`src/rtl/router_sync_n_if.sv`:
```
// Bundle of router control signals between the packet FSM/FIFO side and the sync block.
// The master modport drives the inputs and the slave modport is the router itself.
interface router_sync_n_if #(
  parameter int NUM_CH = 3,
  parameter int ADDR_W = 2
);
  logic              detect_add;
  logic [ADDR_W-1:0] data_in;
  logic              write_enb_reg;
  logic [NUM_CH-1:0] full;
  logic [NUM_CH-1:0] empty;
  logic [NUM_CH-1:0] read_enb;
  logic [NUM_CH-1:0] write_enb;
  logic              fifo_full;
  logic [NUM_CH-1:0] vld_out;
  logic [NUM_CH-1:0] soft_reset;
  logic              addr_err;

  modport master (
    output detect_add, data_in, write_enb_reg, full, empty, read_enb,
    input  write_enb, fifo_full, vld_out, soft_reset, addr_err
  );

  modport slave (
    input  detect_add, data_in, write_enb_reg, full, empty, read_enb,
    output write_enb, fifo_full, vld_out, soft_reset, addr_err
  );
endinterface

```
`src/rtl/router_sync_n.sv`:
```
// Router synchroniser: latches the packet destination, steers FIFO write enables,
// reports per-channel valid, and flushes any FIFO whose data sits unread too long.
module router_sync_n #(
  parameter int NUM_CH  = 3,
  parameter int ADDR_W  = 2,
  parameter int TIMEOUT = 30
) (
  input logic            clock,
  input logic            reset,
  router_sync_n_if.slave bus
);
  localparam int CNT_W = $clog2(TIMEOUT);
  localparam logic [CNT_W-1:0] CNT_LAST = CNT_W'(TIMEOUT - 1);

  logic [ADDR_W-1:0] addr;
  logic              addr_err;
  logic [NUM_CH-1:0] sel;

  always_ff @(posedge clock) begin
    if (reset) begin
      addr     <= '0;
      addr_err <= 1'b0;
    end else if (bus.detect_add) begin
      addr     <= bus.data_in;
      addr_err <= (32'(bus.data_in) >= NUM_CH);
    end
  end

  // Decode uses the already-latched address, so a header arriving alongside a
  // write request never redirects that write.
  for (genvar i = 0; i < NUM_CH; i++) begin : g_sel
    assign sel[i] = (addr == ADDR_W'(i)) && !addr_err;
  end

  assign bus.write_enb = bus.write_enb_reg ? sel : '0;
  assign bus.fifo_full = |(bus.full & sel);
  assign bus.vld_out   = ~bus.empty;
  assign bus.addr_err  = addr_err;

  for (genvar i = 0; i < NUM_CH; i++) begin : g_timer
    logic [CNT_W-1:0] cnt;
    logic             flush;
    logic             stall;

    assign stall = bus.vld_out[i] && !bus.read_enb[i];

    // Terminal count clears the counter, so the flush repeats every TIMEOUT
    // cycles while the channel stays stalled; any read restarts the window.
    always_ff @(posedge clock) begin
      if (reset) begin
        cnt   <= '0;
        flush <= 1'b0;
      end else if (stall) begin
        if (cnt == CNT_LAST) begin
          cnt   <= '0;
          flush <= 1'b1;
        end else begin
          cnt   <= cnt + 1'b1;
          flush <= 1'b0;
        end
      end else begin
        cnt   <= '0;
        flush <= 1'b0;
      end
    end

    assign bus.soft_reset[i] = flush;
  end
endmodule

```
`src/flat_wrapper.sv`:
```
// flat-port wrapper written by rule: the top's interface ports become plain ports
module router_sync_n_flat 
#(
  parameter int NUM_CH  = 3,
  parameter int ADDR_W  = 2,
  parameter int TIMEOUT = 30
)
  (clock, reset, bus_detect_add, bus_data_in, bus_write_enb_reg, bus_full, bus_empty, bus_read_enb, bus_write_enb, bus_fifo_full, bus_vld_out, bus_soft_reset, bus_addr_err);
  router_sync_n_if #(.NUM_CH(NUM_CH), .ADDR_W(ADDR_W)) bus_i ();
  input logic clock;
  input logic reset;
  input wire logic [$bits(bus_i.detect_add)-1:0] bus_detect_add;
  input wire logic [$bits(bus_i.data_in)-1:0] bus_data_in;
  input wire logic [$bits(bus_i.write_enb_reg)-1:0] bus_write_enb_reg;
  input wire logic [$bits(bus_i.full)-1:0] bus_full;
  input wire logic [$bits(bus_i.empty)-1:0] bus_empty;
  input wire logic [$bits(bus_i.read_enb)-1:0] bus_read_enb;
  output wire logic [$bits(bus_i.write_enb)-1:0] bus_write_enb;
  output wire logic [$bits(bus_i.fifo_full)-1:0] bus_fifo_full;
  output wire logic [$bits(bus_i.vld_out)-1:0] bus_vld_out;
  output wire logic [$bits(bus_i.soft_reset)-1:0] bus_soft_reset;
  output wire logic [$bits(bus_i.addr_err)-1:0] bus_addr_err;
  assign bus_i.detect_add = bus_detect_add;
  assign bus_i.data_in = bus_data_in;
  assign bus_i.write_enb_reg = bus_write_enb_reg;
  assign bus_i.full = bus_full;
  assign bus_i.empty = bus_empty;
  assign bus_i.read_enb = bus_read_enb;
  assign bus_write_enb = bus_i.write_enb;
  assign bus_fifo_full = bus_i.fifo_full;
  assign bus_vld_out = bus_i.vld_out;
  assign bus_soft_reset = bus_i.soft_reset;
  assign bus_addr_err = bus_i.addr_err;
  router_sync_n #(.NUM_CH(NUM_CH), .ADDR_W(ADDR_W), .TIMEOUT(TIMEOUT)) u_core (.clock(clock), .reset(reset), .bus(bus_i));
endmodule
```
`config.mk`:
```
export PLATFORM = asap7
export DESIGN_NAME = router_sync_n_flat
export DESIGN_NICKNAME = d
export VERILOG_FILES = /design/src/rtl/router_sync_n_if.sv /design/src/rtl/router_sync_n.sv /design/src/flat_wrapper.sv
export SDC_FILE = /design/constraint.sdc
export NUM_CORES = 1
export LEC_CHECK = 0
export ABC_AREA = 1
export BUFFER_PORTS_ARGS = -buffer_cell BUFx2_ASAP7_75t_R
export CAP_MARGIN = 20
export CORE_MARGIN = 1.2
export CORE_UTILIZATION = 30
export CORNER = BC
export CTS_CLUSTER_DIAMETER = 5
export CTS_CLUSTER_SIZE = 8
export DETAILED_ROUTE_END_ITERATION = 8
export GPL_ROUTABILITY_DRIVEN = 0
export PLACE_DENSITY = 0.54
export SYNTH_ARGS = -nofsm -noshare
export SYNTH_HDL_FRONTEND = slang
export SYNTH_SLANG_ARGS = --single-unit
```
`constraint.sdc`:
```
# times in ps, capacitances in fF
create_clock -name clock -period 140 [get_ports clock]
set_input_delay 14 -clock clock [delete_from_list [all_inputs] [get_ports clock]]
set_output_delay 14 -clock clock [all_outputs]
set_load 1 [all_outputs]
```
==> flow_summary.yaml, run 1 <==
job:
  maxCapViolCount: 0
drt:
  vias_per_cell: 4.56
  drt-initial-drc-count: 14
  drtPass1Iterations: 2
  via_count: 1003
  drt-total-wl_um: 248
  final_antenna_net_count: 0
  drcViolationCount: 0
  wl_per_cell_um: 1.13
hold_path:
  min_path_type: "in2reg"
  hold_depth: 3
  worstHoldStart: "bus_read_enb[1]"
  hold_end: "u_core.g_timer[1].flush"
floorplan:
  die_w_um: 9.86
  num_rows: 27
  initial_core_util_pct: 31.0
  die_area_um2: 97.3
  io_pins: 26
  die_h_um: 9.86
  core_um2: 53.9
power_and_ir_drop:
  power.density_nw_per_um2: 19100
  peakVddDrop_mv: 3.16
  p_leak_uw: 0.0119
cts:
  clkTransAtPathRegs_ps: 26
  cts-root-buf: "BUFx2"
  clock-sinks: 21
  cts_buffer_depth: 2
  cts_made_buffers: 3
  htreeDepth: 1
  cts_tree: "built"
  worstSkewPairLatency_ps: 34
grt:
  grt_use_total_pct: 3.36
  grt_pass1_vias: 1023
  overflow: 0
  grt_max_degree: 12
  grt_pass1_wl_um: 420
timing:
  setup_viol: 4
  maxSlewHeadroom_pct: 85.9
  fmax_mhz: 6230
  rsz0062_at_grt: "yes"
  fin_ws_ps: -20.6
  post-route-period-util_pct: 115
  hold_viol_final: 0
  slew_viol_final: 0
  fin_skew_ps: 2.74
  period_minus_slack_ps: 161
  holdWs_ps: 2.37
  worst_pin_slew_ps: 45.2
synth:
  netlist-cell-type-count: 21
  ys_top_cells_by_area: "DFFHQNx1 37%, NOR2x1 11%, NAND2x1 7.3%, INVx1 5.8%, XOR2x2 5.8%"
  yosysMostFrequentCell: "INVx1"
  syn_area_um2: 16.7
  yosysTopAreaCellShare_pct: 36.6
  syn-num-nets: 148
  postSynthCellCount: 133
  synth_seq_area_share_pct: 36.6
  netlist_top_cells_count: "22 x INVx1, 21 x DFFHQNx1, 21 x NOR2x1, 14 x NAND2x1"
  syn_area_per_cell_um2: 0.126
  synthFlopType: "DFFHQNx1"
  async_reset_ff_share_pct: 0
  synth_warnings: 1
  yosysTopAreaCell: "DFFHQNx1"
  ys_ff_latch: 21
critical_path:
  cp_data_required_time_ps: 126
  worstSetupPathType: "reg2out"
  critPathLaunchType: "flip-flop"
  crit_fanout: 4
  rr_endpoint: "u_core.g_timer[0].cnt[3]"
  worstPathArrival_ps: 147
  rr_startpoint: "u_core.g_timer[0].cnt[0]"
  reg2reg_depth: 4
  r2r_slack_ps: 16
  cp-end-kind: "output pin"
outcome:
  outcome: "finished, violations left"
  violations: "negative setup slack"
place:
  dpl.cell_count: 211
  dp_hpwl_um: 211
  portBuffers: 25
  dpl_worst_slack_ps: 11.8
layout:
  diodes: 0
  fin_util_pct: 38.6
  stdcell_count: 220
  drive_above_1_share_pct: 41.6
  area_growth_pct: 24.7
  nNetsFinal: 182
[layout make-up]
class	count	area, µm²
clock buffers	4	0.292
repair buffers	32	2.46
inverters	32	1.69
flip-flops and latches	21	6.12
fillers	266	33.1
well taps	54	1.57
multi-input cells	77	8.69
[critical path: stages, from the launching register on]
cell,delay (ps)
DFFHQNx1,49
NAND2x1,20
NOR3x1,13
NOR2x1,10
NAND2x1,7
BUFx3,13
[per-stage QoR]
step                      setup TNS, ps  power (µW)  cell area (µm²)
after floorplan                       0         272             16.7
after global placement                0         294             20.1
after detailed placement              0         294             20.1
after CTS                         -61.7         403             20.8
after global routing              -83.0         413             20.8
final                             -56.2         397             20.8
[where the power goes]
| part | leakage (µW) | total [µW] | switching (µW) | internal (µW) |
|---|---|---|---|---|
| clock network | 0.000174 | 107 | 68.7 | 38.3 |
| registers | 0.00345 | 234 | 5.58 | 228 |
| logic | 0.00824 | 56.6 | 26.3 | 30.3 |
[layout by cell type, fill, tap and decap left out, drive strengths merged]
cell,instances
OAI21,6
DFFHQN,21
NOR3,5
AND2,1
AO21,1
AND4,6
XOR2,6
INV,32
OR4,1
XNOR2,3
OA21,3
BUF,36
AND3,1
NAND3,3
NAND2,14
NOR2,27
[per-layer routing]
metal | track usage (%) | vias up | routed length (µm)
M7 | 0 | - | 0
M6 | 0 | 0 | 0
M5 | 1.51 | 0 | 9
M4 | 1.24 | 10 | 18
M3 | 6.11 | 44 | 108
M2 | 7.58 | 487 | 111
M1 | - | 462 | -
[how the worst max path moves through the flow]
| stage | from | end | slack, ps | cells after the start |
|---|---|---|---|---|
| final | u_core.addr[1] | bus_fifo_full | -21 | 5 |
| after global routing | u_core.addr[1] | bus_fifo_full | -29 | 5 |
| after CTS | u_core.addr[1] | bus_fifo_full | -22 | 5 |
| after detailed placement | u_core.g_timer[0].cnt[0] | u_core.g_timer[0].cnt[3] | 12 | 4 |
| after global placement | u_core.g_timer[1].cnt[0] | u_core.g_timer[1].cnt[3] | 14 | 4 |
| after floorplan | u_core.g_timer[0].cnt[0] | u_core.g_timer[0].cnt[3] | 16 | 4 |
[registers in the layout, indices dropped and copies added, names as in the netlist]
name	flops
u_core.g_timer.cnt	15
u_core.g_timer.flush	3
u_core.bus.addr_err	1
u_core.addr	2
[repair_timing]
| item | in CTS | in global routing |
|---|---|---|
| setup endpoints to repair | 4 | 4 |
| resized for setup | 5 | 0 |
| endpoints found under the hold margin | 2 | 0 |
| hold buffers | 2 | 0 |
| pin swaps | 1 | 0 |
| setup buffers | 3 | 0 |
[cell families (layout without fill, tap and decap cells)]
family,Yosys count,after routing,share of synthesized area [%]
buffers and inverters,35,68,11.3
DFF,21,21,36.6
xor gates and xnor gates,9,9,8.64
AOI/OAI and AO/OA,10,10,6.54
and+or+nand+nor,58,58,36.8
(Power assumes the default switching activity.)
==> run 2: changes to the inputs <==
PLACE_DENSITY = 0.56   (was 0.54)
clock period = 144 ps   (was 140 ps; I/O delays follow)
==> run 2 against run 1 <==
Against the previous run: the run still ends with negative setup slack unresolved; clock skew fell by 0.58 ps; worst setup slack improved by 5.5 ps; power fell by 1.6%; core utilization rose by 0.30 points; sequential cell count did not move.
==> flow_summary.yaml, run 2 (synthesized netlist as in run 1, its figures left out) <==
outcome:
  outcome: "finished, violations left"
  violations: "negative setup slack"
cts:
  worstSkewPairLatency_ps: 35
  cts_tree: "built"
  cts_made_buffers: 3
  clock-sinks: 21
  cts_buffer_depth: 2
  htreeDepth: 1
  cts-root-buf: "BUFx2"
  clkTransAtPathRegs_ps: 27
layout:
  fillers: 270
  diodes: 0
  nNetsFinal: 184
  reg_top3: "u_core.g_timer.cnt (15), u_core.g_timer.flush (3), u_core.addr (2)"
  drive_above_1_share_pct: 42.3
  final_area_um2: 21.0
  area_growth_pct: 25.7
  largest_reg_flops: 15
  layout_commonest_cell: "BUFx2"
  stdcell_count: 222
  layout_common_cells: "28 x BUFx2, 21 x INVx1, 21 x NOR2x1, 21 x DFFHQNx1, 14 x NAND2x1"
  top_register: "u_core.g_timer.cnt"
critical_path:
  cp-end-kind: "output pin"
  crit_fanout: 3
  cp_data_required_time_ps: 130
  worstPathArrival_ps: 145
  critPathLaunchType: "flip-flop"
  worstSetupPathType: "reg2out"
grt:
  grt_use_total_pct: 3.35
  grt_pass1_vias: 1020
  grt_max_degree: 12
  grt_pass1_wl_um: 419
  overflow: 0
timing:
  rsz0062_at_grt: "yes"
  setup_viol: 4
  period_minus_slack_ps: 159
  holdWs_ps: 1.10
  slew_viol_final: 0
  fin_ws_ps: -15.1
  post-route-period-util_pct: 111
  maxSlewHeadroom_pct: 85.8
  hold_viol_final: 0
  tns_ps: -37.9
  fmax_mhz: 6280
  worst_pin_slew_ps: 45.6
  fin_skew_ps: 2.16
place:
  portBuffers: 25
  dp_hpwl_um: 207
  placed_area_um2: 20.1
  dpl.cell_count: 211
drt:
  drt-total-wl_um: 255
  final_antenna_net_count: 0
  drtPass1Iterations: 4
  drcViolationCount: 0
  wl_per_cell_um: 1.15
  vias_per_cell: 4.63
  via_count: 1028
  drt-initial-drc-count: 11
power_and_ir_drop:
  p_switching_uw: 101
  swShare_pct: 25.8
  p_leak_uw: 0.0120
  power_frac_comb_pct: 14.6
  peakVddDrop_mv: 3.55
  power.density_nw_per_um2: 18600
  p_seq_share_pct: 58.1
  total_power_uw: 391
  power_frac_clock_pct: 27.3
  p_int_uw: 290
floorplan:
  io_pins: 26
  num_rows: 27
  initial_core_util_pct: 31.0
  die_area_um2: 97.3
  die_h_um: 9.86
  core_um2: 53.9
  die_w_um: 9.86
job:
  maxCapViolCount: 0
hold_path:
  min_path_type: "in2reg"
==> run 2: final cells by class <==
type                    instances  area, µm²  area share (%)
repair buffers                 34       2.62            12.5
well taps                      54       1.57            7.50
flip-flops and latches         21       6.12            29.2
multi-input cells              77       8.69            41.4
clock buffers                   4      0.292            1.39
inverters                      32       1.69            8.06
==> run 2: timing repair <==
action | in CTS | in global routing
setup buffers | 3 | 1
gates resized for setup | 5 | 0
hold buffers | 2 | 1
pin swaps | 1 | 0
setup endpoints to repair | 4 | 4
hold endpoints to repair | 2 | 1
==> run 2: through the flow <==
step	worst slack (ps)	utilization, %
2_1_floorplan	20.1	-
3_3_place_gp	18.2	37.2
6_report	-15.1	38.9
5_1_grt	-22.2	38.9
3_5_place_dp	15.2	37.2
4_1_cts	-16.6	38.6
==> run 2: worst paths after layout <==
check | end | start | depth (start not counted) | slack (ps)
max | bus_fifo_full | u_core.bus.addr_err | 5 | -15
min | u_core.g_timer[1].flush | bus_read_enb[1] | 3 | 1
max reg2reg | u_core.addr[1] | u_core.addr[1] | 6 | 15
min reg2reg | u_core.g_timer[1].cnt[4] | u_core.g_timer[1].cnt[4] | 3 | 50
==> run 2: critical path, stage by stage (launching register included) <==
cell,delay (ps)
DFFHQNx1,48
NAND2x1,20
NOR3x1,13
NOR2x1,10
NAND2x1,7
BUFx3,13
==> run 2: per-layer routing <==
metal,track usage [%],vias up,wire length [µm]
M1,-,466,-
M4,1.16,9,14
M7,0,-,0
M5,1.46,2,6
M6,0,0,0
M2,8.30,512,130
M3,5.51,39,103
==> run 2: power by group through the flow <==
| stage | registers [µW] | logic [µW] | clock network [µW] |
|---|---|---|---|
| 2_1_floorplan | 237 | 27.1 | 0 |
| 3_3_place_gp | 236 | 49.6 | 0 |
| 3_5_place_dp | 236 | 50.0 | 0 |
| 4_1_cts | 227 | 55.9 | 109 |
| 5_1_grt | 228 | 60.0 | 116 |
| 6_report | 227 | 57.1 | 107 |
==> run 3: changes to the inputs <==
CORE_MARGIN = not set   (was 1.2)
==> run 3 against run 2 <==
Against the previous run: the run still ends with negative setup slack unresolved; cell count shrank 1.4%; first-iteration DRC count increased by 64%; register-to-register slack better by 4 ps; core utilization decreased by 0.49 points; clock power is essentially flat; wire length grew 0.78%; die area down 7.9%; design area fell by 1.2%; global-route usage is 0.37 points higher; sequential cell count did not move; non-clock buffer count is 3 lower.
==> flow_summary.yaml, run 3 (synthesized netlist as in run 1, its figures left out) <==
outcome:
  outcome: "finished, violations left"
  violations: "negative setup slack"
place:
  dp_hpwl_um: 210
  dpl_worst_slack_ps: 15.5
  portBuffers: 25
layout:
  area_growth_pct: 24.1
  top_register: "u_core.g_timer.cnt"
  reg_top3: "u_core.g_timer.cnt (15), u_core.g_timer.flush (3), u_core.addr (2)"
  ff_latch_area_um2: 6.12
  fin_util_pct: 38.4
  drive_above_1_share_pct: 40.6
  nNetsFinal: 181
  multi_input_area_um2: 8.69
  layout_common_cells: "27 x BUFx2, 22 x INVx1, 21 x NOR2x1, 21 x DFFHQNx1, 14 x NAND2x1"
  fillers: 267
  largest_reg_flops: 15
  diodes: 0
  layout_commonest_cell: "BUFx2"
timing:
  fin_skew_ps: 2.39
  setup_viol: 4
  worst_pin_slew_ps: 45.8
  maxSlewHeadroom_pct: 85.7
  fmax_mhz: 6190
  post-route-period-util_pct: 112
  hold_viol_final: 0
  slew_viol_final: 0
  fin_ws_ps: -17.6
  rsz0062_at_grt: "yes"
  holdWs_ps: 2.06
  period_minus_slack_ps: 162
  tns_ps: -40.3
critical_path:
  slowest_stage: "DFFHQNx1"
  cp_cell_sequence: "NAND2x1 > NOR3x1 > NOR2x1 > NAND2x1 > BUFx3"
  worstPathArrival_ps: 147
  cp_data_required_time_ps: 130
  worstSetupPathType: "reg2out"
  cp-end-kind: "output pin"
  crit_fanout: 4
  crit_path_frequent_cell: "NAND2x1"
  critPathLaunchType: "flip-flop"
  cp_slowest_stage_delay_ps: 50
drt:
  drt-total-wl_um: 257
  wl_per_cell_um: 1.17
  drcViolationCount: 0
  drtPass1Iterations: 2
  via_count: 1028
  wl_m2_um: 113
  final_antenna_net_count: 0
  drt-initial-drc-count: 18
  wl_m4_um: 23
  vias_per_cell: 4.69
  route.m3.wl_um: 113
cts:
  worstSkewPairLatency_ps: 34
  cts-root-buf: "BUFx2"
  cts_buffer_depth: 2
  cts_tree: "built"
  clock-sinks: 21
  cts_made_buffers: 3
  clkTransAtPathRegs_ps: 26
  htreeDepth: 1
job:
  maxCapViolCount: 0
grt:
  overflow: 0
  grt_max_degree: 12
  grt_use_total_pct: 3.72
  grt_pass1_wl_um: 426
  grt_pass1_vias: 1029
floorplan:
  io_pins: 26
  num_rows: 27
  initial_core_util_pct: 31.0
  die_w_um: 9.46
  die_h_um: 9.46
  core_um2: 53.9
  die_area_um2: 89.5
power_and_ir_drop:
  total_power_uw: 386
  peakVddDrop_mv: 4.90
  power.density_nw_per_um2: 18600
  p_leak_uw: 0.0118
hold_path:
  min_path_type: "in2reg"
-- run 3: layout make-up --
| class | instances | area share [%] |
|---|---|---|
| multi-input cells | 77 | 41.9 |
| flip-flops and latches | 21 | 29.5 |
| repair buffers | 31 | 11.5 |
| inverters | 32 | 8.09 |
| well taps | 54 | 7.59 |
| clock buffers | 4 | 1.41 |
-- run 3: where the power goes --
| group | total [µW] | leakage (µW) | switching, µW | internal (µW) |
|---|---|---|---|---|
| clock | 105 | 0.000174 | 67.2 | 37.3 |
| combinational | 54.0 | 0.00815 | 25.4 | 28.6 |
| sequential | 227 | 0.00345 | 5.49 | 222 |
| total | 386 | 0.0118 | 98.1 | 288 |
-- run 3: critical path, delay by kind of cell, from the launching register on --
family	cells	cell delay, ps
AND/OR/NAND/NOR	4	50
flip-flops	1	50
buffers and inverters	1	13
-- run 3: routing by layer --
| metal | part of all wire (%) | GRT usage [%] |
|---|---|---|
| M7 | 0 | 0 |
| M6 | 0 | 0 |
| M5 | 2.7 | 1.40 |
| M4 | 8.9 | 1.48 |
| M3 | 44 | 6.92 |
| M2 | 44 | 8.34 |
-- run 3: metrics by stage --
stage / area [µm²] / instances
floorplan: 16.7 / 133
finish: 20.7 / 219
detailed placement: 20.1 / 211
global placement: 20.1 / 211
CTS: 20.6 / 218
global route: 20.7 / 219
-- run 3: path summary, 6_finish.rpt --
kind                            startpoint                        to  slack [ps]  depth (start not counted)
hold / removal             bus_read_enb[2]   u_core.g_timer[2].flush           2                          3
setup reg to reg  u_core.g_timer[2].cnt[0]  u_core.g_timer[2].cnt[3]          19                          4
hold reg to reg   u_core.g_timer[1].cnt[4]  u_core.g_timer[1].cnt[4]          50                          3
setup / recovery            u_core.addr[1]             bus_fifo_full         -18                          5
-- run 3: what timing repair did --
action | in CTS | in global routing
gates resized for setup | 4 | 0
endpoints found under the hold margin | 2 | 0
setup buffers | 1 | 1
pin swaps | 0 | 0
endpoints found under the setup margin | 4 | 4
hold buffers | 2 | 0
